==> config.mk <==
export PLATFORM = asap7
export DESIGN_NAME = gtxe2_chnl_rx_des_align
export DESIGN_NICKNAME = d
export VERILOG_FILES = /design/src/rtl/gtxe2_chnl_rx_des_align.sv
export SDC_FILE = /design/constraint.sdc
export NUM_CORES = 1
export LEC_CHECK = 0
export BUFFER_PORTS_ARGS = -buffer_cell BUFx2_ASAP7_75t_R
export CAP_MARGIN = 20
export CORE_MARGIN = 2
export CORE_UTILIZATION = 45
export CORNER = BC
export CTS_CLUSTER_SIZE = 20
export DETAILED_ROUTE_END_ITERATION = 10
export PLACE_DENSITY_LB_ADDON = 0.2
export SLEW_MARGIN = 20
export SYNTH_ARGS = -nofsm -noshare
export SYNTH_HDL_FRONTEND = slang
export SYNTH_SLANG_ARGS = --single-unit
==> constraint.sdc <==
# times in ps, capacitances in fF
create_clock -name clk -period 595 [get_ports clk]
set_input_delay 89.25 -clock clk [delete_from_list [all_inputs] [get_ports clk]]
set_output_delay 89.25 -clock clk [all_outputs]
set_load 2 [all_outputs]
==> src/rtl/gtxe2_chnl_rx_des_align.sv <==
// 1:width deserializer with PCOMMA/MCOMMA detection and word realignment; outputs registered, 1 clk after the accepted bit.
// No backpressure: a bit is taken on every in_val cycle. GTXE2_RX_DES_POLARITY_EN adds the rxpolarity input.
module gtxe2_chnl_rx_des_align #(
  parameter int                     width        = 20,
  parameter int                     comma_width  = 10,
  parameter logic [comma_width-1:0] pcomma_value = 10'b0101111100,
  parameter logic [comma_width-1:0] mcomma_value = 10'b1010000011,
  parameter logic [comma_width-1:0] comma_mask   = 10'h3FF
) (
  input  logic             clk,
  input  logic             reset_n,
  input  logic             indata,
  input  logic             in_val,
  input  logic             align_en,
`ifdef GTXE2_RX_DES_POLARITY_EN
  input  logic             rxpolarity,
`endif
  output logic [width-1:0] outdata,
  output logic             out_val,
  output logic             comma_det,
  output logic             byte_realign,
  output logic             aligned
);

  localparam int CW = $clog2(width);
  localparam logic [CW-1:0] CNT_LAST    = CW'(width - 1);
  localparam logic [CW-1:0] CNT_COMMA   = CW'(comma_width - 1);
  localparam logic [CW-1:0] CNT_REALIGN = (comma_width == width) ? '0 : CW'(comma_width);

  typedef enum logic {UNALIGNED, ALIGNED} state_t;

  state_t                 state_q, state_d;
  logic [CW-1:0]          cnt;
  logic [width-2:0]       asm_reg;
  logic [comma_width-1:1] hist_reg;
  logic                   bit_in;
  logic [comma_width-1:0] win;
  logic                   match;
  logic                   realign;

  always_comb begin
`ifdef GTXE2_RX_DES_POLARITY_EN
    bit_in = indata ^ rxpolarity;
`else
    bit_in = indata;
`endif
    win     = {bit_in, hist_reg};
    match   = (((win ^ pcomma_value) & comma_mask) == '0) ||
              (((win ^ mcomma_value) & comma_mask) == '0);
    realign = in_val && match && align_en && (cnt != CNT_COMMA);
  end

  always_ff @(posedge clk or negedge reset_n) begin
    if (!reset_n) state_q <= UNALIGNED;
    else          state_q <= state_d;
  end

  // Any enabled match locks the boundary, whether or not it had to move.
  always_comb begin
    state_d = state_q;
    if (in_val && match && align_en) state_d = ALIGNED;
  end

  assign aligned = (state_q == ALIGNED);

  always_ff @(posedge clk or negedge reset_n) begin
    if (!reset_n) begin
      cnt          <= '0;
      asm_reg      <= '0;
      hist_reg     <= '0;
      outdata      <= '0;
      out_val      <= 1'b0;
      comma_det    <= 1'b0;
      byte_realign <= 1'b0;
    end else begin
      out_val      <= 1'b0;
      comma_det    <= 1'b0;
      byte_realign <= 1'b0;
      if (in_val) begin
        hist_reg  <= win[comma_width-1:1];
        comma_det <= match;
        if (realign) begin
          byte_realign <= 1'b1;
          if (comma_width == width) begin
            outdata <= width'(win);
            out_val <= 1'b1;
            cnt     <= '0;
          end else begin
            // Bits above the comma are rewritten before the word completes.
            asm_reg <= (width-1)'(win);
            cnt     <= CNT_REALIGN;
          end
        end else if (cnt == CNT_LAST) begin
          outdata <= {bit_in, asm_reg};
          out_val <= 1'b1;
          cnt     <= '0;
        end else begin
          asm_reg[cnt] <= bit_in;
          cnt          <= cnt + CW'(1);
        end
      end
    end
  end

endmodule
== Yosys cells after proc, flatten, opt, wreduce, memory -nomap -nowiden ==
Index checks and enable logic that the tools add are counted.

* Logic and storage cells: 39
* Output and inout port bits: 24
* Register bits: 57
* Bits of input ports: 5

* Magnitude comparators: 2
* Reduce and logical (&&, ||, !) cells: 9
* Bitwise gates (word level): 3
* Multiplexer cells: 13
* Equality and inequality tests: 3
* Add/sub/neg operators: 1

{| class="wikitable"
|+ Operator list
! operator !! number
|-
| 19-bit two-way mux || 2
|-
| 10-bit logical NOT || 2
|-
| 19-bit bitwise mux || 1
|-
| 5-bit two-way mux || 2
|-
| 1-bit two-way mux || 7
|-
| 5-bit by 6-bit less-than comparator with 1-bit output, second input constant || 1
|-
| 6-bit inverter || 1
|-
| 5-bit by 1-bit adder with 5-bit output, second input constant || 1
|-
| 1-bit demux with 5-bit select || 1
|-
| 5-bit equality test, second input constant || 1
|-
| 5-bit by 1-bit >= comparator with 1-bit output, second input constant || 1
|-
| 5-bit by 4-bit inequality test with 1-bit output, second input constant || 1
|-
| 1-bit logical AND || 4
|-
| 4-bit inverter || 1
|-
| 3-bit AND reduction || 1
|-
| 2-bit inequality test, second input constant || 1
|-
| 2-bit AND reduction || 1
|-
| 1-bit logical OR || 1
|-
| 1-bit inverter || 1
|}

== Logic depth before layout (Yosys ltp) ==
* Depth in word-level cells: 8
* Mapped depth: 9
* Mapped depth without buffers: 6

== Worst setup path after synthesis ==
Ideal clock, no wire load.

* Kind: input-to-reg
* Start point: input in_val
* End point: register outdata[10]
* Stages on the path: 8
* Path buffers: 2
* Setup time: 15.1 ps
* Path slack: 352.0 ps
* Data arrival time: 227.9 ps
* Data required time: 579.9 ps
* Path through: AND2x4 -> AND5x1 -> AO32x2 -> AO21x1 -> BUFx6f -> INVx4 -> BUFx12f -> AOI21x1

* Cells in the longest elaborated chain, start to end: 5

{| class="wikitable"
|+ RTL lines
! what !! RTL line !! text
|-
| from (decl) || 13 || <nowiki>input logic in_val,</nowiki>
|-
| 1-bit logical AND (3 in a row) || 50 || <nowiki>realign = in_val && match && align_en && (cnt != CNT_COMMA);</nowiki>
|-
| 1-bit inverter (no source line) || - ||
|-
| 3-bit AND reduction (no source line) (*) || - ||
|-
| to (signal assigned) || 85 || <nowiki>outdata <= width'(win);</nowiki>
|-
| to (signal assigned) || 94 || <nowiki>outdata <= {bit_in, asm_reg};</nowiki>
|-
| to (decl) || 18 || <nowiki>output logic [width-1:0] outdata,</nowiki>
|}

Every way passes the cells marked *; elsewhere a longest branch is shown, timed or not.
A chain may end at the register's enable or synchronous reset.

== Worst setup path after layout ==
* Start point: input indata
* End point: register outdata[12]

* Cells in the longest elaborated chain, start to end: 8
* Elaborated cells on any way between the ends: 9
* Those cells by class: 2 x bitwise; 7 x reduce/logical

{| class="wikitable"
|+ RTL lines
! what !! RTL line !! text
|-
| from (decl) || 12 || <nowiki>input logic indata,</nowiki>
|-
| 4-bit inverter (no source line) || - ||
|-
| 10-bit logical NOT || 49 || <nowiki>(((win ^ mcomma_value) & comma_mask) == '0);</nowiki>
|-
| 1-bit logical OR (*) || 48 || <nowiki>match = (((win ^ pcomma_value) & comma_mask) == '0) ||</nowiki>
|-
| 1-bit logical AND (*) (3 in a row) || 50 ||
|-
| 1-bit inverter (no source line) (*) || - ||
|-
| 3-bit AND reduction (no source line) (*) || - ||
|}

Marked as above.

==> results.json <==
{
  "outcome": "finished clean",
  "cp_max_fo": 28,
  "post-dp-hpwl_um": 533,
  "grt.total_usage_pct": 4.85,
  "p_clk_share_pct": 17.6,
  "post_synth_and_or_nand_nor_area_fraction_pct": 24.4,
  "fin_tns_setup_ps": 0,
  "grt_pass1_vias": 2449,
  "cts.path.max_buffers": 2,
  "switching_share_pct": 35.3,
  "final.setup_skew_ps": 3.91,
  "path_delay_family": "compound AO/OA/AOI/OAI gates",
  "postSynthAreaPerCell_um2": 0.146,
  "vias": 2781,
  "drtAntennaViolNets": 0,
  "unrepaired_setup_endpoints_after_global_routing": "false",
  "cts_hold_buffers": 0,
  "slew-limit-headroom_pct": 38.8,
  "wl_m3_um": 362,
  "drt-initial-drc-count": 91,
  "boundaryPins": 29,
  "place.port_buffers": 28,
  "critical_path_sink_type": "register",
  "cts_resized": 0,
  "clock_latency_on_the_worst_skew_pair_ps": 44,
  "crit_arrival_ps": 336,
  "detail_route.first_pass.iterations": 4,
  "critical_path.slowest_cell": "AO21x1_ASAP7_75t_R",
  "req_time_crit_path_ps": 623,
  "crit_buf_inv": 3,
  "synthToLayoutAreaGrowth_pct": 14.4,
  "synth_xor_area_share_pct": 0,
  "numCtsBuffers": 9,
  "avgRoutedWirePerCell_um": 1.66,
  "cts_tree": "built",
  "detail_route.drc_violations": 0,
  "wirelength_m2_um": 328,
  "p_switching_mw": 0.195,
  "pre_cts_slack_ps": 252,
  "ys_warn_count": 1,
  "nets": 385,
  "synth_compound_gate_area_share_pct": 17.4,
  "tritoncts_num_sinks": 57,
  "timing.max_cap.violations": 0,
  "m4RoutedLength_um": 43,
  "p_comb_share_pct": 36.1,
  "sequentialPowerShare_pct": 46.4,
  "synth_top_area_cells": "DFFASRHQNx1_ASAP7_75t_R 49%, AOI21x1_ASAP7_75t_R 6.1%, NAND2x1_ASAP7_75t_R 5.4%",
  "design.die.area_um2": 192,
  "routabilityCongestion": 0.543,
  "worst_setup_hold_path_clk_slew_ps": 20,
  "worst_pin_slew_ps": 196,
  "yosys_register_bits": 57,
  "dominant_combinational_cell_family_by_area_after_synthesis": "simple AND/OR/NAND/NOR gates",
  "setup-violations-final": 0,
  "routed_wl_um": 754,
  "slew_violations": 0,
  "min_path_type": "register to register",
  "ys_seq_area_share_pct": 49.4,
  "setup_fix_buffers_added_after_clock_tree_synthesis": 0,
  "number_of_cell_rows": 35,
  "critical_path.cell_chain": "BUFx2, INVx1, AND5x1, AO32x2, AO21x1, INVx4, AOI21x1",
  "largest_reg_flops": 20,
  "post-route-period-util_pct": 51.7,
  "worst_path_largest_cell_delay_ps": 82,
  "power.ir.vdd_worst_mv": 3.06,
  "power_density_nw_per_um2": 11100,
  "grt_start_max_net_pins": 58,
  "post_synthesis_instance_area_um2": 43.7,
  "post-synth-top-area-fraction_pct": 49.4,
  "crit_type": "input pin to register",
  "most_frequent_cells_in_the_layout": "57 x DFFASRHQNx1_ASAP7_75t_R, 57 x TIEHIx1_ASAP7_75t_R, 45 x INVx1_ASAP7_75t_R, 38 x BUFx2_ASAP7_75t_R, 27 x NAND2x1_ASAP7_75t_R",
  "core-area_um2": 92.4,
  "setup.worst_path.start_class": "input pin",
  "globalRoute.totalOverflow": 0,
  "layout-drive-gt1-share_pct": 24.2,
  "synth_cell_types": 29,
  "leakage_nw": 26.1,
  "fmax_ghz": 3.25,
  "internal_power_mw": 0.359,
  "synth_fa_ha_area_share_pct": 0,
  "finalHoldViolCount": 0,
  "die_x_um": 13.9,
  "layout.core_utilization_pct": 54.2,
  "avgViaCountPerCell": 6.13,
  "worst_slack_ps": 287,
  "syn-instance-count": 300,
  "floorplan.initialDensity_pct": 47.3,
  "final_period_minus_worst_setup_slack_ps": 308,
  "die_height_um": 13.9,
  "antennaDiodeCount": 0,
  "htree_num_levels": 3,
  "grt_first_pass_wirelength_mm": 1.22,
  "yosys.area.top_type": "DFFASRHQNx1_ASAP7_75t_R",
  "cts-root-buf": "BUFx2_ASAP7_75t_R"
}
stage by stage:
step           power [mW]  hold slack, ps  cells  instance area [um2]
2_1_floorplan       0.424            37.2    356                 46.2
3_3_place_gp        0.461            39.8    439                 48.6
3_5_place_dp        0.463            40.5    439                 48.6
4_1_cts             0.559            37.8    454                 50.0
5_1_grt             0.576            39.5    454                 50.0
6_report            0.554            37.9    454                 50.0
per-layer routing:
layer	global-route usage, %	share of wire [%]	vias to the layer above
M1	-	-	1088
M2	11.5	44	1550
M3	9.17	48	114
M4	1.42	5.7	27
M5	1.62	2.5	2
M6	0	0	0
M7	0	0	-
cell type report:
class                           instances  area, um2
Multi-Input combinational cell        180       18.3
Inverter                               46       2.06
Timing Repair Buffer                   29       2.13
Clock inverter                          2      0.146
Fill cell                             529       42.3
Sequential cell                        57       21.6
Tie cell                               57       2.49
Clock buffer                           13       1.25
Tap cell                               70       2.04
cells by family (layout without fill, tap and decap cells):
| family | Yosys count | in the layout |
|---|---|---|
| compound gates | 68 | 68 |
| other cells | 1 | 57 |
| flops | 57 | 57 |
| buf+inv | 62 | 90 |
| simple gates | 112 | 112 |
worst reg2reg max path: stages (launching register included):
cell                     delay [ps]
DFFASRHQNx1_ASAP7_75t_R          60
INVx1_ASAP7_75t_R                16
AND3x1_ASAP7_75t_R               34
NAND2x2_ASAP7_75t_R              18
AO21x1_ASAP7_75t_R               77
INVx4_ASAP7_75t_R                62
AO21x1_ASAP7_75t_R               21
synth_stat cells:
cell                     instances
AND2x2_ASAP7_75t_R              16
AO22x1_ASAP7_75t_R               6
AND5x1_ASAP7_75t_R               3
TIEHIx1_ASAP7_75t_R              1
OAI21x1_ASAP7_75t_R              6
AND4x1_ASAP7_75t_R               5
AO32x1_ASAP7_75t_R               3
AOI21x1_ASAP7_75t_R             23
NAND2x1_ASAP7_75t_R             27
OR3x1_ASAP7_75t_R               15
NOR2x1_ASAP7_75t_R               7
DFFASRHQNx1_ASAP7_75t_R         57
BUFx6f_ASAP7_75t_R               2
AO32x2_ASAP7_75t_R               1
NAND3x1_ASAP7_75t_R              2
BUFx12f_ASAP7_75t_R              2
AO22x2_ASAP7_75t_R               1
BUFx3_ASAP7_75t_R                1
INVx1_ASAP7_75t_R               45
INVx4_ASAP7_75t_R                1
AND2x4_ASAP7_75t_R               9
AO21x1_ASAP7_75t_R               9
AND3x1_ASAP7_75t_R              25
OA211x2_ASAP7_75t_R              1
NAND2x2_ASAP7_75t_R              1
OA21x2_ASAP7_75t_R              17
AOI211x1_ASAP7_75t_R             1
OR2x2_ASAP7_75t_R                2
BUFx2_ASAP7_75t_R               11
worst paths after layout:
| path | from | to | slack [ps] | cells past startpoint |
|---|---|---|---|---|
| worst max-delay path | indata | outdata[12] | 287 | 7 |
| worst min-delay path | asm_reg[7] | outdata[7] | 38 | 1 |
| worst max register to register | cnt[3] | outdata[19] | 295 | 6 |
| worst min register to register | asm_reg[7] | outdata[7] | 38 | 1 |
| max in group asynchronous | reset_n | outdata[1] | 477 | 1 |
| min in group asynchronous | reset_n | outdata[8] | 81 | 1 |
power by group through the flow:
stage	logic, mW	registers [mW]	clock network (mW)
after floorplan	0.171	0.253	0
after global placement	0.199	0.262	0
after detailed placement	0.201	0.262	0
after CTS	0.202	0.258	0.0991
after global routing	0.211	0.261	0.104
final	0.200	0.257	0.0973
No activity file was read; power rests on OpenSTA's default activity.
